**src/rtl/cic_iq_pkg.sv**
```systemverilog
// Shared types and helpers for the CIC I/Q pair packer.
// Holds the default component width, the packed pair layout and the saturation helper.
package cic_iq_pkg;

  localparam int DATA_W_DEFAULT = 16;

  // Working width for shifted components; covers DATA_W up to 41 with a 7-bit shift.
  localparam int SAT_W = 48;

  typedef enum logic {
    WAIT_I = 1'b0,
    WAIT_Q = 1'b1
  } pair_state_e;

  typedef struct packed {
    logic signed [DATA_W_DEFAULT-1:0] q;
    logic signed [DATA_W_DEFAULT-1:0] i;
  } iq_pair_t;

  function automatic logic signed [SAT_W-1:0] saturate(
    input logic signed [SAT_W-1:0] v,
    input int                      w
  );
    logic signed [SAT_W-1:0] one;
    logic signed [SAT_W-1:0] hi;
    logic signed [SAT_W-1:0] lo;
    one = 1;
    hi  = (one <<< (w - 1)) - one;
    lo  = -hi - one;
    if (v > hi) begin
      return hi;
    end else if (v < lo) begin
      return lo;
    end
    return v;
  endfunction

endpackage

```
**src/rtl/iq_pair_fifo.sv**
```systemverilog
// Synchronous FIFO with a registered head-of-queue output and full/empty flags.
// DEPTH must be a power of two, at least 2.
module iq_pair_fifo #(
  parameter int W     = 33,
  parameter int DEPTH = 8
) (
  input  logic         clk_i,
  input  logic         rst_i,
  input  logic         push_i,
  input  logic [W-1:0] din_i,
  input  logic         pop_i,
  output logic [W-1:0] dout_o,
  output logic         full_o,
  output logic         empty_o
);

  localparam int AW = $clog2(DEPTH);

  logic [AW:0]  wr_q, wr_d, rd_q, rd_d;
  logic [W-1:0] mem_q [DEPTH];
  logic [W-1:0] dout_q, dout_d;
  logic         do_push, do_pop;

  assign empty_o = (wr_q == rd_q);
  assign full_o  = (wr_q[AW] != rd_q[AW]) && (wr_q[AW-1:0] == rd_q[AW-1:0]);
  assign do_pop  = pop_i && !empty_o;
  assign do_push = push_i && (!full_o || do_pop);
  assign dout_o  = dout_q;

  // The head register only moves on a pop or when a push lands in an empty queue.
  always_comb begin
    rd_d   = rd_q + (AW+1)'(do_pop);
    wr_d   = wr_q + (AW+1)'(do_push);
    dout_d = dout_q;
    if (do_push && (wr_q[AW-1:0] == rd_d[AW-1:0])) begin
      dout_d = din_i;
    end else if (do_pop && (rd_d != wr_q)) begin
      dout_d = mem_q[rd_d[AW-1:0]];
    end
  end

  always_ff @(posedge clk_i) begin
    if (rst_i) begin
      wr_q   <= '0;
      rd_q   <= '0;
      dout_q <= '0;
    end else begin
      wr_q   <= wr_d;
      rd_q   <= rd_d;
      dout_q <= dout_d;
    end
  end

  always_ff @(posedge clk_i) begin
    if (do_push) begin
      mem_q[wr_q[AW-1:0]] <= din_i;
    end
  end

endmodule

```
**src/rtl/cic_iq_packer.sv**
```systemverilog
// Pairs interleaved I/Q beats from a CIC decimator, applies gain with saturation,
// and emits framed complex pairs on an AXI-Stream master through a small FIFO.
module cic_iq_packer
  import cic_iq_pkg::*;
#(
  parameter int DATA_W     = DATA_W_DEFAULT,
  parameter int FIFO_DEPTH = 8,
  parameter int LEN_W      = 16
) (
  input  logic                aclk,
  input  logic                areset,
  input  logic [DATA_W-1:0]   s_axis_tdata,
  input  logic                s_axis_tvalid,
  input  logic                s_axis_tlast,
  input  logic [LEN_W-1:0]    cfg_frame_len,
  input  logic [2:0]          cfg_gain_shift,
  output logic [2*DATA_W-1:0] m_axis_tdata,
  output logic                m_axis_tvalid,
  input  logic                m_axis_tready,
  output logic                m_axis_tlast,
  input  logic                clr_status,
  output logic                overflow,
  output logic                sync_err
);

  localparam int FW = 2*DATA_W + 1;

  pair_state_e             state_q, state_d;
  logic [DATA_W-1:0]       held_i_q, held_i_d;
  logic                    stg_vld_q, stg_vld_d;
  logic [2*DATA_W-1:0]     stg_pair_q, stg_pair_d;
  logic [LEN_W-1:0]        cnt_q, cnt_d;
  logic [LEN_W-1:0]        flen_q, flen_d;
  logic                    overflow_q, overflow_d;
  logic                    sync_err_q, sync_err_d;

  logic                    pair_fire, sync_set;
  logic signed [SAT_W-1:0] ext_i, ext_q;
  logic [DATA_W-1:0]       sat_i, sat_q;
  logic                    frame_last, pop, ovf_set, accepted;
  logic                    fifo_full, fifo_empty;
  logic [FW-1:0]           fifo_dout;

  always_comb begin
    state_d   = state_q;
    held_i_d  = held_i_q;
    pair_fire = 1'b0;
    sync_set  = 1'b0;
    if (s_axis_tvalid) begin
      case (state_q)
        WAIT_I: begin
          if (s_axis_tlast) begin
            sync_set = 1'b1;
          end else begin
            held_i_d = s_axis_tdata;
            state_d  = WAIT_Q;
          end
        end
        WAIT_Q: begin
          if (s_axis_tlast) begin
            pair_fire = 1'b1;
            state_d   = WAIT_I;
          end else begin
            sync_set = 1'b1;
            held_i_d = s_axis_tdata;
          end
        end
        default: state_d = WAIT_I;
      endcase
    end
  end

  assign ext_i = {{(SAT_W-DATA_W){held_i_q[DATA_W-1]}}, held_i_q};
  assign ext_q = {{(SAT_W-DATA_W){s_axis_tdata[DATA_W-1]}}, s_axis_tdata};
  assign sat_i = DATA_W'(saturate(ext_i <<< cfg_gain_shift, DATA_W));
  assign sat_q = DATA_W'(saturate(ext_q <<< cfg_gain_shift, DATA_W));

  assign stg_vld_d  = pair_fire;
  assign stg_pair_d = pair_fire ? {sat_q, sat_i} : stg_pair_q;

  assign pop        = m_axis_tvalid && m_axis_tready;
  assign ovf_set    = stg_vld_q && fifo_full && !pop;
  assign accepted   = stg_vld_q && !ovf_set;
  assign frame_last = (flen_q != '0) && (cnt_q == flen_q - LEN_W'(1));

  // A zero frame length parks the counter at 0 so a new length is picked up immediately.
  always_comb begin
    cnt_d = cnt_q;
    if (flen_q == '0) begin
      cnt_d = '0;
    end else if (accepted) begin
      cnt_d = frame_last ? '0 : cnt_q + LEN_W'(1);
    end
    flen_d     = (cnt_d == '0) ? cfg_frame_len : flen_q;
    overflow_d = ovf_set  || (overflow_q && !clr_status);
    sync_err_d = sync_set || (sync_err_q && !clr_status);
  end

  always_ff @(posedge aclk) begin
    if (areset) begin
      state_q    <= WAIT_I;
      held_i_q   <= '0;
      stg_vld_q  <= 1'b0;
      stg_pair_q <= '0;
      cnt_q      <= '0;
      flen_q     <= cfg_frame_len;
      overflow_q <= 1'b0;
      sync_err_q <= 1'b0;
    end else begin
      state_q    <= state_d;
      held_i_q   <= held_i_d;
      stg_vld_q  <= stg_vld_d;
      stg_pair_q <= stg_pair_d;
      cnt_q      <= cnt_d;
      flen_q     <= flen_d;
      overflow_q <= overflow_d;
      sync_err_q <= sync_err_d;
    end
  end

  iq_pair_fifo #(
    .W     (FW),
    .DEPTH (FIFO_DEPTH)
  ) u_fifo (
    .clk_i   (aclk),
    .rst_i   (areset),
    .push_i  (stg_vld_q),
    .din_i   ({frame_last, stg_pair_q}),
    .pop_i   (pop),
    .dout_o  (fifo_dout),
    .full_o  (fifo_full),
    .empty_o (fifo_empty)
  );

  assign m_axis_tvalid = !fifo_empty;
  assign m_axis_tlast  = fifo_dout[FW-1];
  assign m_axis_tdata  = fifo_dout[2*DATA_W-1:0];
  assign overflow      = overflow_q;
  assign sync_err      = sync_err_q;

endmodule
```
**config.mk**
```make
export PLATFORM = asap7
export DESIGN_NAME = cic_iq_packer
export DESIGN_NICKNAME = d
export VERILOG_FILES = /design/src/rtl/cic_iq_pkg.sv /design/src/rtl/iq_pair_fifo.sv /design/src/rtl/cic_iq_packer.sv
export SDC_FILE = /design/constraint.sdc
export NUM_CORES = 1
export LEC_CHECK = 0
export ABC_AREA = 0
export ABC_CLOCK_PERIOD_IN_PS = 736
export BUFFER_PORTS_ARGS = -buffer_cell BUFx2_ASAP7_75t_R
export CORE_UTILIZATION = 65
export CORNER = TC
export DETAILED_ROUTE_END_ITERATION = 6
export MAX_ROUTING_LAYER = M5
export PLACE_DENSITY = 0.95
export SYNTH_ARGS = -nofsm -noshare
export SYNTH_HDL_FRONTEND = slang
export SYNTH_SLANG_ARGS = --single-unit
```
**constraint.sdc**
```tcl
# times in ps, capacitances in fF
create_clock -name aclk -period 736 [get_ports aclk]
set_clock_uncertainty 5 [all_clocks]
set_input_delay 0 -clock aclk [delete_from_list [all_inputs] [get_ports aclk]]
set_output_delay 0 -clock aclk [all_outputs]
set_load 1 [all_outputs]
```
**asap7_excerpts/config.mk**
```make
# From asap7/config.mk (excerpt)
# The design's config.mk overrides what is set with ?=.
export DONT_USE_CELLS          = *x1p*_ASAP7* *xp*_ASAP7*
export DONT_USE_CELLS          += SDF* ICG*
export IO_PLACER_H             ?= M4
export IO_PLACER_V             ?= M5
export MIN_ROUTING_LAYER       ?= M2
export MIN_CLK_ROUTING_LAYER   ?= M4
export MAX_ROUTING_LAYER       ?= M7
```
**asap7_excerpts/tech.lef**
```lef
# From asap7/lef/asap7_tech_1x_201209.lef (excerpt)
LAYER M2
  TYPE ROUTING ;
  DIRECTION HORIZONTAL ;
  WIDTH 0.018 ;
  PITCH 0.045 0.036 ;
END M2
LAYER M3
  TYPE ROUTING ;
  DIRECTION VERTICAL ;
  PITCH 0.036 ;
  WIDTH 0.018 ;
END M3
LAYER M4
  TYPE ROUTING ;
  DIRECTION HORIZONTAL ;
  PITCH 0.048 ;
  WIDTH 0.024 ;
END M4
LAYER M5
  TYPE ROUTING ;
  DIRECTION VERTICAL ;
  PITCH 0.048 ;
  WIDTH 0.024 ;
END M5
LAYER M6
  TYPE ROUTING ;
  DIRECTION HORIZONTAL ;
  PITCH 0.064 ;
  WIDTH 0.032 ;
END M6
LAYER M7
  TYPE ROUTING ;
  DIRECTION VERTICAL ;
  PITCH 0.064 ;
  WIDTH 0.032 ;
  TYPE ROUTING ;
  DIRECTION VERTICAL ;
END M7
# From asap7/lef/asap7sc7p5t_28_R_1x_220121a.lef (excerpt)
SITE asap7sc7p5t
  CLASS CORE ;
  SIZE 0.054 BY 0.270 ;
END asap7sc7p5t
```
**asap7_excerpts/setRC.tcl**
```tcl
# From asap7/setRC.tcl (excerpt)
# Resistance in kohm and capacitance in fF, per um of wire. Final timing uses extracted values instead.
set_layer_rc -layer M2 -resistance 4.62311E-02 -capacitance 1.84542E-01
set_layer_rc -layer M3 -resistance 3.63251E-02 -capacitance 1.53955E-01
set_layer_rc -layer M4 -resistance 2.03083E-02 -capacitance 1.89434E-01
set_layer_rc -layer M5 -resistance 1.93005E-02 -capacitance 1.71593E-01
set_layer_rc -layer M6 -resistance 1.18619E-02 -capacitance 1.76146E-01
set_layer_rc -layer M7 -resistance 1.25311E-02 -capacitance 1.47030E-01
set_wire_rc -signal -resistance 3.23151E-02 -capacitance 1.73323E-01
set_wire_rc -clock -resistance 5.13971E-02 -capacitance 1.44549E-01
```
**asap7_excerpts/cells.lib**
```liberty
/* An excerpt, not the whole library; the values are those that the flow read. Cells: for some kinds
   of gate, the type with the most total area after synthesis (run 1). Some cells of the worst setup
   path after synthesis (run 1) are included. Delay tables are given for some arcs of that path, cut
   to the rows and columns near its slews and loads. Of an arc's conditions, only those that set its
   delay on the path are kept. All files have the units and conditions of the first. Everything else
   is left out. */
/* asap7/lib/NLDM/asap7sc7p5t_AO_RVT_TT_nldm_211120.lib.gz */
library (asap7sc7p5t_AO_RVT_TT_nldm_211120) {
  delay_model : table_lookup;
  capacitive_load_unit (1,ff);
  leakage_power_unit : "1pW";
  time_unit : "1ps";
  voltage_unit : "1V";
  nom_temperature : 25;
  nom_voltage : 0.7;
  operating_conditions (PVT_0P7V_25C) {
    process : 1;
    temperature : 25;
    voltage : 0.7;
  }
  lu_table_template (delay_template_7x7_x1) {
    variable_1 : input_net_transition;
    variable_2 : total_output_net_capacitance;
  }
  cell (AO21x2_ASAP7_75t_R) {
    area : 0.10206;
    pin (Y) {
      direction : output;
      function : "(A1 * A2) + (B)";
      timing () {
        related_pin : "A1";
        timing_sense : positive_unate;
        timing_type : combinational;
        cell_rise (delay_template_7x7_x1) {
          index_1 ("10, 20, 40, 80");
          index_2 ("1.44, 2.88, 5.76, 11.52");
          values ( \
            "21.4301, 25.0835, 31.4383, 43.1955", \
            "23.6579, 27.293, 33.6409, 45.3794", \
            "27.4792, 31.2099, 37.6147, 49.3877", \
            "33.1814, 36.9999, 43.4641, 55.2913" \
          );
        }
      }
    }
    pin (A1) {
      direction : input;
      capacitance : 0.556339;
    }
    pin (A2) {
      direction : input;
      capacitance : 0.5718;
    }
    pin (B) {
      direction : input;
      capacitance : 0.572446;
    }
  }
}
/* asap7/lib/NLDM/asap7sc7p5t_INVBUF_RVT_TT_nldm_220122.lib.gz */
library (asap7sc7p5t_INVBUF_RVT_TT_nldm_211120) {
  lu_table_template (delay_template_7x7_x1) {
    variable_1 : input_net_transition;
    variable_2 : total_output_net_capacitance;
  }
  cell (BUFx6f_ASAP7_75t_R) {
    area : 0.1458;
    pin (Y) {
      direction : output;
      function : "A";
      timing () {
        related_pin : "A";
        timing_sense : positive_unate;
        timing_type : combinational;
        cell_rise (delay_template_7x7_x1) {
          index_1 ("10, 20, 40");
          index_2 ("2.88, 5.76");
          values ( \
            "16.4199, 18.8364", \
            "19.7255, 22.1322", \
            "24.7103, 27.1907" \
          );
        }
      }
    }
    pin (A) {
      direction : input;
      capacitance : 1.20287;
    }
  }
}
/* asap7/lib/NLDM/asap7sc7p5t_OA_RVT_TT_nldm_211120.lib.gz */
library (asap7sc7p5t_OA_RVT_TT_nldm_211120) {
  cell (OA21x2_ASAP7_75t_R) {
    area : 0.10206;
    leakage_power () {
      value : 177.822;
    }
    pin (Y) {
      direction : output;
      function : "(A1 * B) + (A2 * B)";
    }
    pin (A1) {
      direction : input;
      capacitance : 0.554684;
    }
    pin (A2) {
      direction : input;
      capacitance : 0.584891;
    }
    pin (B) {
      direction : input;
      capacitance : 0.572654;
    }
  }
}
/* asap7/lib/NLDM/asap7sc7p5t_SEQ_RVT_TT_nldm_220123.lib */
library (asap7sc7p5t_SEQ_RVT_TT_nldm_220123) {
  cell (DFFHQNx1_ASAP7_75t_R) {
    area : 0.2916;
    leakage_power () {
      value : 229.737;
    }
    pin (QN) {
      direction : output;
      function : "IQN";
    }
    pin (CLK) {
      direction : input;
      capacitance : 0.474736;
    }
    pin (D) {
      direction : input;
      capacitance : 0.558822;
    }
    ff (IQN,IQNN) {
      clocked_on : "CLK";
      next_state : "!D";
    }
  }
}
/* asap7/lib/NLDM/asap7sc7p5t_SIMPLE_RVT_TT_nldm_211120.lib.gz */
library (asap7sc7p5t_SIMPLE_RVT_TT_nldm_211120) {
  lu_table_template (delay_template_7x7_x1) {
    variable_1 : input_net_transition;
    variable_2 : total_output_net_capacitance;
  }
  cell (AND2x2_ASAP7_75t_R) {
    area : 0.08748;
    leakage_power () {
      value : 149.786;
    }
    pin (Y) {
      direction : output;
      function : "(A * B)";
    }
    pin (A) {
      direction : input;
      capacitance : 0.483326;
    }
    pin (B) {
      direction : input;
      capacitance : 0.526322;
    }
  }
  cell (NAND2x1_ASAP7_75t_R) {
    area : 0.08748;
    leakage_power () {
      value : 91.2355;
    }
    pin (Y) {
      direction : output;
      function : "(!A) + (!B)";
    }
    pin (A) {
      direction : input;
      capacitance : 0.990183;
    }
    pin (B) {
      direction : input;
      capacitance : 0.990331;
    }
  }
  cell (OR5x1_ASAP7_75t_R) {
    area : 0.11664;
    pin (Y) {
      direction : output;
      function : "(A) + (B) + (C) + (D) + (E)";
      timing () {
        related_pin : "C";
        timing_sense : positive_unate;
        timing_type : combinational;
        cell_fall (delay_template_7x7_x1) {
          index_1 ("10, 20, 40");
          index_2 ("0.72, 1.44, 2.88");
          values ( \
            "44.1317, 48.6544, 55.9246", \
            "46.1618, 50.6988, 57.9767", \
            "50.0224, 54.5835, 61.8386" \
          );
        }
      }
    }
    pin (A) {
      direction : input;
      capacitance : 0.516661;
    }
    pin (B) {
      direction : input;
      capacitance : 0.469667;
    }
    pin (C) {
      direction : input;
      capacitance : 0.468006;
    }
    pin (D) {
      direction : input;
      capacitance : 0.468636;
    }
    pin (E) {
      direction : input;
      capacitance : 0.505944;
    }
  }
  cell (XOR2x2_ASAP7_75t_R) {
    area : 0.16038;
    pin (Y) {
      direction : output;
      function : "(A * !B) + (!A * B)";
      timing () {
        related_pin : "B";
        timing_sense : positive_unate;
        timing_type : combinational;
        when : "!A";
        cell_fall (delay_template_7x7_x1) {
          index_1 ("10, 20, 40");
          index_2 ("1.44, 2.88, 5.76");
          values ( \
            "27.651, 31.2675, 37.1848", \
            "30.3008, 33.9203, 39.8273", \
            "35.2004, 38.8317, 44.7506" \
          );
        }
      }
    }
    pin (A) {
      direction : input;
      capacitance : 0.920837;
    }
    pin (B) {
      direction : input;
      capacitance : 0.972031;
    }
  }
}
```
# == Word level (Yosys, flattened, before mapping) ==
# Memory sizes are Yosys's and may differ from the RTL's. A register that Yosys moved wholly into a read port is not among the register bits.
# Index checks and enable logic that the tools add are counted.
# totals
regBits,92
inputBits,41
memories,1
ram_bits,264
elab_cells,79
# classes
n_addsub,4
eq_ne,6
n_shift,2
muxes,24
bitwise_logic,2
magnitude_cmp,4
reduce_logical,26
# mem_list
name,depth,width,rd,rd_clocked_by_memory_dff,write_ports,line,rtl
u_fifo.mem_q,8,33,1,1,1,iq_pair_fifo.sv:20,logic [W-1:0] mem_q [DEPTH];
# op_table
cell,count
$mux 16,12
$gt 48x16->1 const B,2
$lt 48x16->1 const B,2
$sshl 16x3->48,2
$logic_not 16->1,2
$add 16x1->16 const B,1
$eq 16x16->1,1
$reduce_bool 16->1,1
$sub 16x1->16 const B,1
$logic_and 1x1->1,12
$mux 1,11
$add 4x1->4,2
$eq 3x3->1,2
$logic_not 1->1,5
$eq 4x4->1,1
$ne 4x4->1,1
$reduce_bool 2->1,2
$logic_or 1x1->1,3
$not 1->1,2
$pmux 1 s2,1
$reduce_and 2->1,1
$ne 1x1->1,1

# == Logic depth before layout (Yosys ltp) ==
# Gate-level depths: netlist (run 1).
# depth
ltp_word,12
depth_mapped,13

# == Cells and area by module ==
# Synthesis (run 1) repeated with hierarchy kept, for this count alone.
# unflattened
cells_unflattened,2635
area_unflattened_um2,326.242
# by_module_without_submodules
mod,cells_each,area_per_inst_um2,seq_area_each_um2,instances
iq_pair_fifo,1850,233.061,88.938,1
cic_iq_packer,785,93.181,24.494,1

# == Least setup slack after synthesis (run 1) ==
# No wires, ideal clock.
# synth_timing
path_kind,register -> register
start,reg cnt_q[3]
end,reg flen_q[10]
setup_slack_ps,292.2
stages_incl_launch_ff,11
path_buffers,1
t_arrival_ps,420.6
cell_sequence,DFFHQNx1 -> OR5x1 -> OR5x1 -> OR3x1 -> OR2x2 -> XOR2x2 -> OR5x1 -> NAND3x1 -> AO21x2 -> BUFx6f -> AO22x2
# synth_between
elab_chain_len,7
word_cells_on_any_way,8
# synth_rtl
item,line,rtl
"start, declared",cic_iq_packer.sv:32,"logic [LEN_W-1:0] cnt_q, cnt_d;"
"start signal, assigned",cic_iq_packer.sv:114,cnt_q <= cnt_d;
"parallel branches: the longest is 3 deep, another holds $add 16x1->16",-,
$mux 16 *,cic_iq_packer.sv:91,end else if (accepted) begin
$mux 16 *,cic_iq_packer.sv:89,if (flen_q == '0) begin
$logic_not 16->1 *,cic_iq_packer.sv:94,flen_d = (cnt_d == '0) ? cfg_frame_len : flen_q;
$reduce_bool 2->1 (no source line) *,-,
"end signal, assigned",cic_iq_packer.sv:106,flen_q <= cfg_frame_len;
"end signal, assigned",cic_iq_packer.sv:115,flen_q <= flen_d;
"end, declared",cic_iq_packer.sv:33,"logic [LEN_W-1:0] flen_q, flen_d;"
# Every way passes the cells marked *.
# A chain may end at the register's enable or synchronous reset.

# == Worst setup path in the final report (run 1) ==
# layout_timing
start,reg u_fifo.wr_q[1]
end,reg u_fifo.dout_q[27] (netlist: u_fifo.dout_o[27]) (read register of u_fifo.mem_q)
# layout_between
elab_chain_len,8
word_cells_on_any_way,15
# layout_rtl
item,line,rtl
"start, declared",iq_pair_fifo.sv:19,"logic [AW:0] wr_q, wr_d, rd_q, rd_d;"
"start signal, assigned",iq_pair_fifo.sv:48,wr_q <= wr_d;
$eq 4x4->1,iq_pair_fifo.sv:24,assign empty_o = (wr_q == rd_q);
$logic_not 1->1,"iq_pair_fifo.sv:26, cic_iq_packer.sv:135",
$logic_and 1x1->1,cic_iq_packer.sv:81,assign pop = m_axis_tvalid && m_axis_tready;
$logic_and 1x1->1,iq_pair_fifo.sv:26,assign do_pop = pop_i && !empty_o;
$add 4x1->4 / $logic_or 1x1->1 (equally long branches),"iq_pair_fifo.sv:32, iq_pair_fifo.sv:27",
"$ne 4x4->1, or another cell as far along",iq_pair_fifo.sv:37,end else if (do_pop && (rd_d != wr_q)) begin
"$logic_and 1x1->1, on equally long branches","iq_pair_fifo.sv:37, iq_pair_fifo.sv:35",
$reduce_bool 2->1 (no source line),-,
"end, declared",iq_pair_fifo.sv:21,"logic [W-1:0] dout_q, dout_d;"
# Several ways; a longest one is shown, not always the timed one.

# == Cells and area after synthesis (run 1), for the excerpt's cell types ==
# synth_cell_usage
cell_type,count,total_area_um2
DFFHQNx1,389,113.432
NAND2x1,354,30.968
OA21x2,289,29.495
AND2x2,152,13.297
XOR2x2,24,3.849
BUFx6f,5,0.729
OR5x1,4,0.467
AO21x2,1,0.102
other types (30),974,94.376
all cells,2192,286.716

# == Worst setup path after synthesis (run 1), arc by arc ==
# No wires, ideal clock.
# synth_path_start
path_kind,register -> register
launch_clk_at_ps,0.0
# synth_path_arcs
cell_type,arc,edge_in_out,in_slew_ps,fanout,output_load_fF,arc_delay_ps,out_arrival_ps
DFFHQNx1,CLK -> QN,rise -> fall,0.0,5,3.45,59.7,59.7
OR5x1,D -> Y,fall -> fall,38.6,4,2.14,59.2,118.9
OR5x1,D -> Y,fall -> fall,26.6,3,2.03,56.5,175.4
OR3x1,C -> Y,fall -> fall,25.7,5,3.24,43.0,218.4
OR2x2,B -> Y,fall -> fall,29.0,2,1.55,30.3,248.7
XOR2x2,B -> Y,fall -> fall,12.0,2,0.99,27.1,275.7
OR5x1,C -> Y,fall -> fall,10.7,1,1.15,47.0,322.7
NAND3x1,C -> Y,fall -> rise,19.4,2,1.55,22.9,345.6
AO21x2,A1 -> Y,rise -> rise,27.4,7,3.63,30.4,376.0
BUFx6f,A -> Y,rise -> rise,21.4,10,5.52,22.3,398.3
AO22x2,A2 -> Y,rise -> rise,12.6,1,0.56,22.4,420.6
# synth_capture
t_arrival_ps,420.6
required_time_ps,712.9
setup_slack_ps,292.2

==> results of run 1 <==
sequential cells by signal (all words and copies together), names as in the netlist:
| register | flops |
|---|---|
| u_fifo.dout_o | 33 |
| held_i_q | 16 |
| stg_pair_q | 32 |
| flen_q | 16 |
| u_fifo.wr_q | 4 |
| stg_vld_q | 1 |
| cnt_q | 16 |
| overflow | 1 |
| u_fifo.mem_q | 264 |
| u_fifo.rd_q | 4 |
| state_q | 1 |
| sync_err | 1 |
path summary, 6_finish.rpt:
check                               startpoint                   to  slack [ps]  depth (start not counted)
worst min-delay path             m_axis_tready       u_fifo.rd_q[0]           9                          5
worst min register to register  stg_pair_q[11]  u_fifo.mem_q[6][11]          55                          2
worst max-delay path            u_fifo.wr_q[1]    u_fifo.dout_o[27]          86                          9
worst max register to register  u_fifo.wr_q[1]    u_fifo.dout_o[27]          86                          9
Yosys cell counts (all sizes together), types with 19 or more instances:
master	count
DFFHQN	389
NAND2	354
OA21	289
BUF	174
AND2	152
INV	150
OA211	136
AO21	95
AO221	78
OR3	65
OAI21	51
NOR2	46
AOI211	36
XOR2	24
AND3	23
AOI21	22
XNOR2	22
OR2	19
cells in the final DEF, fill, tap and decap left out, types with 7 or more instances in the layout:
cell type	n
OR3x1	65
AO221x1	78
DFFHQNx1	389
BUFx3	18
NOR2x1	46
XOR2x2	24
XNOR2x2	20
AND2x2	152
AND4x1	11
OAI21x1	51
BUFx8	40
AOI21x1	22
NAND2x1	354
BUFx2	287
AO22x2	10
AOI211x1	36
BUFx4f	7
OA211x2	136
AND3x1	23
AO21x1	94
OR2x2	19
INVx1	149
OA21x2	289
OR4x1	14
cell families after synthesis:
kind of cell	after synthesis	synth area share, %
and+or+nand+nor	701	21.8
AOI/OAI and AO/OA	732	29.1
xor gates and xnor gates	46	2.58
buffers and inverters	324	6.94
DFF	389	39.6
metal layers:
metal / GRT usage [%] / part of all wire, %
M4: 3.24 / 13
M3: 29.8 / 51
M6: - / 0
M7: - / 0
M5: 2.54 / 2.5
M2: 31.6 / 34
area by class of cell:
type	count	area (um2)	share of cell area [%]
Sequential cell	389	113	36.5
Clock inverter	2	0.146	0.0469
Multi-Input combinational cell	1479	153	49.3
Clock buffer	72	10.9	3.51
Timing Repair Buffer	295	22.1	7.12
Tap cell	154	4.49	1.44
Inverter	150	6.58	2.11
power by group:
group	internal (mW)	switching [mW]
logic	0.105	0.0814
registers	0.661	0.0186
clock network	0.277	0.220
total	1.04	0.320
critical path, delay by kind of cell, from the launching register on:
kind / cells / cell delay [ps]
and+or+nand+nor: 3 / 161
xor gates and xnor gates: 2 / 99
DFF: 1 / 83
buffers and inverters: 1 / 48
AOI/OAI and AO/OA: 3 / 153
what timing repair did:
item	CTS	global route
setup buffers	0	0
endpoints found under the hold margin	60	0
setup endpoints to repair	0	0
hold buffers	196	0
==> impl_metrics.sql, run 1 <==
INSERT INTO impl_metrics (metric_group, metric, value, unit) VALUES
('run_status', 'status', 'completed', ''),
('final_layout', 'utilization', '71.4', '%'),
('job', 'max_cap_check_violation_count', '0', ''),
('placed_design', 'dpl.hpwl', '3.55', 'mm'),
('synth', 'synth.lib_cells_used.distinct', '38', ''),
('synth', 'post_synth_inst_count', '2192', ''),
('setup_path', 'critPathKind', 'register to register', ''),
('synth', 'main_area_contributors_after_synthesis', 'DFFHQNx1, NAND2x1, OA21x2', ''),
('drt', 'wl_m3', '3.16', 'mm'),
('synth', 'post-synth-top-area-cell', 'DFFHQNx1', ''),
('drt', 'dr_wl_m4', '778', 'um'),
('drt', 'detail_route.iter0.violations', '595', ''),
('placed_design', 'worst_setup_slack_before_clock_tree_synthesis', '164', 'ps'),
('final_layout', 'fillerInstances', '1761', ''),
('drt', 'wl_per_cell', '2.45', 'um'),
('global_route', 'number_of_global_route_vias_before_repair', '19339', ''),
('synth', 'synth-warning-count', '1', ''),
('floorplanning', 'die-width', '23.0', 'um'),
('timing', 'hold_ws', '8.53', 'ps'),
('synth', 'synth.yosys.seq_area_share', '39.6', '%'),
('setup_path', 'worst_setup_path_start_kind', 'register', ''),
('pwr', 'power.static_leakage', '302', 'nW'),
('drt', 'routedLengthm2', '2.12', 'mm'),
('final_layout', 'final_nets', '2401', ''),
('pwr', 'power.density_cell_area', '4380', 'nW/um2'),
('cts', 'clock_latency_on_the_worst_skew_pair', '108', 'ps'),
('timing', 'timing.max_slew.rel_slack', '4.13', '%'),
('floorplanning', 'design.die.area', '529', 'um2'),
('global_route', 'globalRouteTotalUtil', '18.1', '%'),
('cts', 'numCtsBuffers', '45', ''),
('drt', 'final_antenna_net_count', '0', ''),
('timing', 'post-route-min-period', '650', 'ps'),
('floorplanning', 'core_area', '436', 'um2'),
('placed_design', 'finalWeightedCongestion', '0.606', ''),
('cts', 'clk_transition_reported_paths', '16', 'ps'),
('synth', 'syn_area', '287', 'um2'),
('final_layout', 'finish.instance_area', '311', 'um2'),
('cts', 'tritoncts_clock_tree', 'done', ''),
('setup_path', 'required', '825', 'ps'),
('synth', 'async_reset_ff_share', '0', '%'),
('floorplanning', 'chipHeight', '23.0', 'um'),
('setup_path', 'critPathMaxStageDelay', '83', 'ps'),
('synth', 'synth_seq_cells', '389', ''),
('cts', 'clock_path_buffers', '3', ''),
('final_layout', 'drive_above_1_share', '42.9', '%'),
('timing', 'max_freq', '1540', 'MHz'),
('timing', 'post-route-worst-setup-slack', '86.0', 'ps'),
('synth', 'syn_area_per_cell', '0.131', 'um2'),
('setup_path', 'path_max_fanout', '120', ''),
('floorplanning', 'num_io_pins', '77', ''),
('cts', 'ctsRootBufferMaster', 'BUFx4', ''),
('final_layout', 'post_layout_nonfiller_instances', '2541', ''),
('timing', 'unrepaired_setup_endpoints_after_global_routing', 'no', ''),
('setup_path', 'cp_capture_type', 'register', ''),
('hold_path', 'worstHoldPathType', 'input port to register', ''),
('floorplanning', 'floorplan.initialDensity', '65.8', '%'),
('placed_design', 'post-place-cells', '2271', ''),
('placed_design', 'detailed_place.area', '286', 'um2'),
('pwr', 'vdd_ir_drop_max', '2.23', 'mV'),
('synth', 'synth_largest_type_area_fraction', '39.6', '%'),
('global_route', 'grt_max_degree', '121', ''),
('setup_path', 'timing.critical_path.arrival', '739', 'ps'),
('drt', 'drt-pass1-iter-count', '5', ''),
('pwr', 'totalPowerFinal', '1.36', 'mW'),
('cts', 'ctsResizeCount', '0', ''),
('global_route', 'gr_overflow_total', '0', ''),
('cts', 'clock-sinks', '389', ''),
('synth', 'synth_nets', '2233', ''),
('final_layout', 'area.growth.synth_to_final', '8.49', '%'),
('drt', 'finalWirelength', '6.22', 'mm'),
('synth', 'synthFlopType', 'DFFHQNx1', '');
Power figures use the tool's default switching activity.
==> inputs of run 2 (changes only) <==
--- a/config.mk
+++ b/config.mk
@@ -6,13 +6,13 @@
 export NUM_CORES = 1
 export LEC_CHECK = 0
 export ABC_AREA = 0
-export ABC_CLOCK_PERIOD_IN_PS = 736
+export ABC_CLOCK_PERIOD_IN_PS = 560
 export BUFFER_PORTS_ARGS = -buffer_cell BUFx2_ASAP7_75t_R
-export CORE_UTILIZATION = 65
+export CORE_UTILIZATION = 30
 export CORNER = TC
 export DETAILED_ROUTE_END_ITERATION = 6
 export MAX_ROUTING_LAYER = M5
-export PLACE_DENSITY = 0.95
+export PLACE_DENSITY = 0.58
 export SYNTH_ARGS = -nofsm -noshare
 export SYNTH_HDL_FRONTEND = slang
 export SYNTH_SLANG_ARGS = --single-unit
==> constraint.sdc (replaced) <==
# times in ps, capacitances in fF
create_clock -name aclk -period 560 [get_ports aclk]
set_clock_uncertainty 5 [all_clocks]
set_input_delay 0 -clock aclk [delete_from_list [all_inputs] [get_ports aclk]]
set_output_delay 0 -clock aclk [all_outputs]
set_load 1 [all_outputs]
==> run 2 against run 1 <==
Effect of this change: first-iteration DRC count down 21%; fmax increased by 26%; die area grew 100%; critical endpoint is now flen_q[14]; largest cell class unchanged; largest power group unchanged.
==> impl_metrics.sql, run 2 (synthesis gave the netlist of run 1 again) <==
INSERT INTO impl_metrics (metric_group, metric, value, unit) VALUES
('run_status', 'status', 'completed', ''),
('cts', 'ctsRootBufferMaster', 'BUFx8', ''),
('global_route', 'grt_max_degree', '71', ''),
('timing', 'post-route-worst-setup-slack', '44.8', 'ps'),
('pwr', 'power_frac_comb', '13.7', '%'),
('final_layout', 'diode_count', '0', ''),
('timing', 'post-route-min-period', '515', 'ps'),
('cts', 'ctsResizeCount', '0', ''),
('global_route', 'number_of_global_route_vias_before_repair', '18003', ''),
('cts', 'cts_htree_levels', '1', ''),
('cts', 'tritoncts_clock_tree', 'done', ''),
('timing', 'max_freq', '1940', 'MHz'),
('pwr', 'totalPowerFinal', '1.75', 'mW'),
('cts', 'clock-sinks', '389', ''),
('setup_path', 'timing.critical_path.arrival', '591', 'ps'),
('setup_path', 'required', '636', 'ps'),
('drt', 'via_count', '19886', ''),
('floorplanning', 'placement_rows', '114', ''),
('timing', 'tightestPinTransition', '220', 'ps'),
('drt', 'routedLengthm2', '2.77', 'mm'),
('setup_path', 'path_max_fanout', '16', ''),
('setup_path', 'r2r.worst_path.cells', '10', ''),
('global_route', 'grt_pass1_wl', '9.78', 'mm'),
('pwr', 'switching_share', '24.2', '%'),
('cts', 'postCtsHoldBufs', '161', ''),
('cts', 'numCtsBuffers', '22', ''),
('pwr', 'switching_power', '0.423', 'mW'),
('timing', 'hold_viol_final', '0', ''),
('cts', 'cts_post_setup_buffers_inserted', '0', ''),
('floorplanning', 'core_area', '951', 'um2'),
('cts', 'clock_latency_on_the_worst_skew_pair', '94', 'ps'),
('drt', 'vias_per_cell', '7.58', ''),
('final_layout', 'final-seq-area', '113', 'um2'),
('final_layout', 'leading_cell_types_in_the_layout_fill_and_taps_excluded', 'DFFHQNx1, NAND2x1, OA21x2', ''),
('drt', 'wl_per_cell', '2.45', 'um'),
('placed_design', 'post-place-cells', '2422', ''),
('floorplanning', 'num_io_pins', '77', ''),
('final_layout', 'largest_register_ffs', '264', ''),
('pwr', 'vdd_ir_drop_max', '2.52', 'mV'),
('timing', 'final_setup_violating_endpoints', '0', ''),
('drt', 'drt-pass1-iter-count', '4', ''),
('final_layout', 'multiInputGateArea', '153', 'um2'),
('global_route', 'gr_overflow_total', '0', ''),
('drt', 'detail_route.drc_violations', '0', ''),
('drt', 'detail_route.iter0.violations', '470', ''),
('final_layout', 'utilization', '32.9', '%'),
('hold_path', 'min_delay_path_depth', '4', ''),
('final_layout', 'area.growth.synth_to_final', '9.09', '%'),
('drt', 'dr_wl_m4', '408', 'um'),
('timing', 'timing.max_slew.rel_slack', '31.3', '%'),
('setup_path', 'critPathKind', 'register to register', ''),
('placed_design', 'dpl.hpwl', '4.04', 'mm'),
('floorplanning', 'chipHeight', '32.9', 'um'),
('drt', 'finalWirelength', '6.43', 'mm'),
('floorplanning', 'design.die.area', '1080', 'um2'),
('pwr', 'p_int', '1.32', 'mW'),
('hold_path', 'worstHoldPathType', 'input port to register', ''),
('final_layout', 'drive_above_1_share', '41.6', '%'),
('floorplanning', 'floorplan.initialDensity', '30.2', '%'),
('final_layout', 'final_common_cell', 'DFFHQNx1', ''),
('final_layout', 'final_nets', '2362', ''),
('setup_path', 'cp_capture_type', 'register', ''),
('timing', 'number_of_pins_with_negative_max_slew_slack_in_the_final_report', '0', ''),
('job', 'max_cap_check_violation_count', '0', ''),
('timing', 'period_share', '92.0', '%'),
('placed_design', 'placement.io_buffers', '76', ''),
('placed_design', 'worst_setup_slack_before_clock_tree_synthesis', '65.8', 'ps'),
('final_layout', 'fillerInstances', '4224', ''),
('cts', 'clock_path_buffers', '3', ''),
('setup_path', 'worst_setup_path_start_kind', 'register', ''),
('drt', 'final_antenna_net_count', '0', ''),
('pwr', 'clock_network_fraction_of_design_power', '35.4', '%'),
('floorplanning', 'die-width', '32.9', 'um'),
('cts', 'clk_transition_reported_paths', '17', 'ps'),
('pwr', 'power.static_leakage', '304', 'nW'),
('drt', 'max_layer_used', 'M5', ''),
('placed_design', 'finalWeightedCongestion', '0.600', ''),
('global_route', 'globalRouteTotalUtil', '9.02', '%'),
('timing', 'unrepaired_setup_endpoints_after_global_routing', 'no', ''),
('drt', 'wl_m3', '3.15', 'mm'),
('pwr', 'power.density_cell_area', '5590', 'nW/um2'),
('pwr', 'seqPwrFrac', '50.9', '%'),
('timing', 'fin_tns_setup', '0', 'ps'),
('final_layout', 'post_layout_nonfiller_instances', '2622', '');
[run 2: routing by layer]
metal	vias up	global-route usage, %
M2	11215	17.1
M4	77	1.14
M7	-	-
M1	7780	-
M6	0	-
M3	814	14.4
M5	0	0.853
[run 2: worst max-delay path: stages (launching register included)]
cell	delay, ps
DFFHQNx1	75
XNOR2x1	38
AND5x1	90
NOR2x1	66
OR3x1	40
OR5x1	49
NAND2x1	13
AO21x1	24
AO21x2	44
AO22x2	34
BUFx2	18
[run 2: power by group through the flow]
| stage | registers (mW) | clock network [mW] | logic, mW |
|---|---|---|---|
| 6_report | 0.889 | 0.619 | 0.239 |
| 5_1_grt | 0.889 | 0.650 | 0.251 |
| 4_1_cts | 0.891 | 0.626 | 0.239 |
| 3_5_place_dp | 0.918 | 0 | 0.219 |
| 3_3_place_gp | 0.918 | 0 | 0.218 |
| 2_1_floorplan | 0.914 | 0 | 0.197 |
[run 2: cell type report]
type,instances,area share [%]
multi-input cells,1479,49.0
flip-flops and latches,389,36.3
repair buffers,279,6.96
clock buffers,34,2.73
well taps,286,2.67
inverters,150,2.10
clock inverters,5,0.238
[run 2: worst paths after layout]
check                  from             endpoint  slack (ps)
max reg2reg  u_fifo.rd_q[1]           flen_q[14]          45
min reg2reg  stg_pair_q[31]  u_fifo.mem_q[6][31]          52
min                  areset              state_q           2
max          u_fifo.rd_q[1]           flen_q[14]          45
[run 2: per-stage QoR]
step	cell area, um2	hold WS (ps)
floorplan	287	3.62
global placement	292	20.6
detailed placement	292	20.6
CTS	313	0.0585
global route	313	0.907
finish	313	2.48
==> inputs of run 3 (changes only) <==
--- a/config.mk
+++ b/config.mk
@@ -6,13 +6,12 @@
 export NUM_CORES = 1
 export LEC_CHECK = 0
 export ABC_AREA = 0
-export ABC_CLOCK_PERIOD_IN_PS = 560
+export ABC_CLOCK_PERIOD_IN_PS = 420
 export BUFFER_PORTS_ARGS = -buffer_cell BUFx2_ASAP7_75t_R
 export CORE_UTILIZATION = 30
 export CORNER = TC
 export DETAILED_ROUTE_END_ITERATION = 6
 export MAX_ROUTING_LAYER = M5
-export PLACE_DENSITY = 0.58
 export SYNTH_ARGS = -nofsm -noshare
 export SYNTH_HDL_FRONTEND = slang
 export SYNTH_SLANG_ARGS = --single-unit
==> constraint.sdc (replaced) <==
# times in ps, capacitances in fF
create_clock -name aclk -period 420 [get_ports aclk]
set_clock_uncertainty 5 [all_clocks]
set_input_delay 0 -clock aclk [delete_from_list [all_inputs] [get_ports aclk]]
set_output_delay 0 -clock aclk [all_outputs]
set_load 1 [all_outputs]
==> run 3 against run 2 <==
Effect of this change: critical path type unchanged; via count up 5.3%; clock-buffer cell count up 3; setup slack worse by 68 ps; combinational power up 43%; final cell count up 6.4%; critical endpoint is now u_fifo.dout_o[16]; sequential cell count unchanged; highest routed layer unchanged; wire length up 8.3%; total power up 39%; sequential power up 33%; the flow now finishes with violations (negative setup slack).
==> impl_metrics.sql, run 3 (synthesis gave the netlist of run 1 again) <==
INSERT INTO impl_metrics (metric_group, metric, value, unit) VALUES
('pwr', 'vdd_ir_drop_max', '3.54', 'mV'),
('timing', 'period_share', '106', '%'),
('setup_path', 'required', '497', 'ps'),
('final_layout', 'utilization', '35.4', '%'),
('final_layout', 'drive_above_1_share', '45.7', '%'),
('drt', 'dr_wl_m4', '451', 'um'),
('final_layout', 'diode_count', '0', ''),
('drt', 'final_antenna_net_count', '0', ''),
('final_layout', 'final_nets', '2528', ''),
('setup_path', 'critPathMaxStageDelay', '61', 'ps'),
('pwr', 'totalPowerFinal', '2.43', 'mW'),
('run_status', 'failed_checks', 'negative setup slack', ''),
('cts', 'clock_latency_on_the_worst_skew_pair', '94', 'ps'),
('timing', 'unrepaired_setup_endpoints_after_global_routing', 'yes', ''),
('placed_design', 'placement.io_buffers', '76', ''),
('setup_path', 'cp_num_cells', '12', ''),
('setup_path', 'critical-path-top-delay-family', 'simple AND/OR/NAND/NOR gates', ''),
('timing', 'fin_tns_setup', '-490', 'ps'),
('setup_path', 'critPathBufInv', '4', ''),
('timing', 'max_freq', '2250', 'MHz'),
('setup_path', 'r2r.worst_path.cells', '12', ''),
('final_layout', 'post_layout_nonfiller_instances', '2789', ''),
('pwr', 'power.density_cell_area', '7230', 'nW/um2'),
('global_route', 'globalRouteTotalUtil', '9.16', '%'),
('setup_path', 'cp_slowest_cell', 'DFFHQNx1', ''),
('timing', 'number_of_pins_with_negative_max_slew_slack_in_the_final_report', '0', ''),
('floorplanning', 'num_io_pins', '77', ''),
('setup_path', 'worst_setup_path_start_kind', 'register', ''),
('cts', 'tritoncts_clock_tree', 'done', ''),
('timing', 'hold_ws', '3.39', 'ps'),
('final_layout', 'finish.instance_area', '337', 'um2'),
('placed_design', 'finalWeightedCongestion', '0.618', ''),
('global_route', 'grt_most_used_layer', 'M2', ''),
('global_route', 'grt_util_m3', '14.9', '%'),
('global_route', 'grt.m2_usage', '17.3', '%'),
('floorplanning', 'floorplan.initialDensity', '30.2', '%'),
('run_status', 'status', 'complete, but fails checks', ''),
('placed_design', 'worst_setup_slack_before_clock_tree_synthesis', '-17.4', 'ps'),
('global_route', 'grt_max_degree', '43', ''),
('final_layout', 'fillerInstances', '4174', ''),
('global_route', 'number_of_global_route_vias_before_repair', '18786', ''),
('timing', 'hold_viol_final', '0', ''),
('hold_path', 'min_delay_path_depth', '6', ''),
('floorplanning', 'chipHeight', '32.9', 'um'),
('global_route', 'gr_overflow_total', '0', ''),
('global_route', 'grt_pass1_wl', '9.98', 'mm'),
('placed_design', 'dpl.hpwl', '4.22', 'mm'),
('drt', 'detail_route.iter0.violations', '649', ''),
('cts', 'clock-sinks', '389', ''),
('hold_path', 'worstHoldPathType', 'input port to register', ''),
('timing', 'post-route-worst-setup-slack', '-23.6', 'ps'),
('cts', 'ctsRootBufferMaster', 'BUFx8', ''),
('drt', 'wl_per_cell', '2.50', 'um'),
('floorplanning', 'core_area', '951', 'um2'),
('setup_path', 'timing.critical_path.arrival', '521', 'ps'),
('cts', 'clk_transition_reported_paths', '19', 'ps'),
('timing', 'timing.max_slew.rel_slack', '39.0', '%'),
('drt', 'vias_per_cell', '7.51', ''),
('floorplanning', 'design.die.area', '1080', 'um2'),
('drt', 'finalWirelength', '6.96', 'mm'),
('cts', 'clock_path_buffers', '3', ''),
('placed_design', 'detailed_place.area', '300', 'um2'),
('drt', 'detail_route.drc_violations', '0', ''),
('drt', 'routedLengthm2', '2.95', 'mm'),
('final_layout', 'area.growth.synth_to_final', '17.4', '%'),
('timing', 'tightestPinTransition', '195', 'ps'),
('setup_path', 'critical_path.cell_chain', 'XNOR2x1 -> AND4x2 -> OR3x1 -> XNOR2x2 -> BUFx3 -> BUFx6f -> BUFx12f -> BUFx16f -> OA211x2 -> OR3x1 -> OA211x2 -> AO221x1', ''),
('timing', 'final_setup_violating_endpoints', '47', ''),
('drt', 'via_count', '20937', ''),
('cts', 'numCtsBuffers', '23', ''),
('job', 'max_cap_check_violation_count', '0', ''),
('setup_path', 'path_max_fanout', '5', ''),
('cts', 'cts_htree_levels', '1', ''),
('final_layout', 'final_common_cell', 'DFFHQNx1', ''),
('final_layout', 'largest_register_ffs', '264', ''),
('final_layout', 'leading_cell_types_in_the_layout_fill_and_taps_excluded', 'DFFHQNx1, NAND2x1, OA21x2', ''),
('setup_path', 'cp_capture_type', 'register', ''),
('global_route', 'm4_usage', '0.948', '%'),
('placed_design', 'post-place-cells', '2495', ''),
('drt', 'drt-pass1-iter-count', '4', ''),
('setup_path', 'critPathKind', 'register to register', ''),
('timing', 'post-route-min-period', '444', 'ps'),
('drt', 'wl_m3', '3.46', 'mm'),
('floorplanning', 'die-width', '32.9', 'um'),
('floorplanning', 'placement_rows', '114', ''),
('pwr', 'power.static_leakage', '365', 'nW');
==> run 3: worst paths after layout <==
| kind | start | to | slack (ps) |
|---|---|---|---|
| worst max register to register | u_fifo.rd_q[1] | u_fifo.dout_o[16] | -24 |
| worst max-delay path | u_fifo.rd_q[1] | u_fifo.dout_o[16] | -24 |
| worst min register to register | stg_pair_q[6] | u_fifo.mem_q[6][6] | 55 |
| worst min-delay path | cfg_gain_shift[2] | stg_pair_q[30] | 3 |
==> run 3: cell type report <==
type | count | area, um2 | area share (%)
Multi-Input combinational cell | 1479 | 154 | 45.7
Sequential cell | 389 | 113 | 33.7
Timing Repair Buffer | 444 | 44.0 | 13.1
Clock buffer | 37 | 9.94 | 2.95
Tap cell | 286 | 8.34 | 2.48
Inverter | 150 | 6.58 | 1.95
Clock inverter | 4 | 0.496 | 0.147
==> run 3: metal layers <==
| metal | up-vias | share of wire [%] |
|---|---|---|
| M7 | - | 0 |
| M6 | 0 | 0 |
| M5 | 0 | 1.4 |
| M4 | 99 | 6.5 |
| M3 | 931 | 50 |
| M2 | 11793 | 42 |
| M1 | 8114 | - |
==> run 3: report_power, final <==
group | leakage, nW | switching [mW] | internal, mW | total (mW)
clock network | 16.1 | 0.400 | 0.505 | 0.905
logic | 264 | 0.146 | 0.197 | 0.342
registers | 85.2 | 0.0285 | 1.16 | 1.18
total | 365 | 0.574 | 1.86 | 2.43
==> run 3: repair_timing <==
action	in CTS	in global routing
setup buffers	2	58
hold buffers	167	0
gates resized for setup	7	93
hold endpoints to repair	73	0
cloned	2	24
pin swaps	6	22
setup endpoints to repair	31	134
==> run 3: worst register-to-register path: stages, from the launching register on <==
cell      delay [ps]
DFFHQNx1          61
XNOR2x1           30
AND4x2            42
OR3x1             28
XNOR2x2           48
BUFx3             24
BUFx6f            21
BUFx12f           20
BUFx16f           24
OA211x2           31
OR3x1             31
OA211x2           36
AO221x1           32
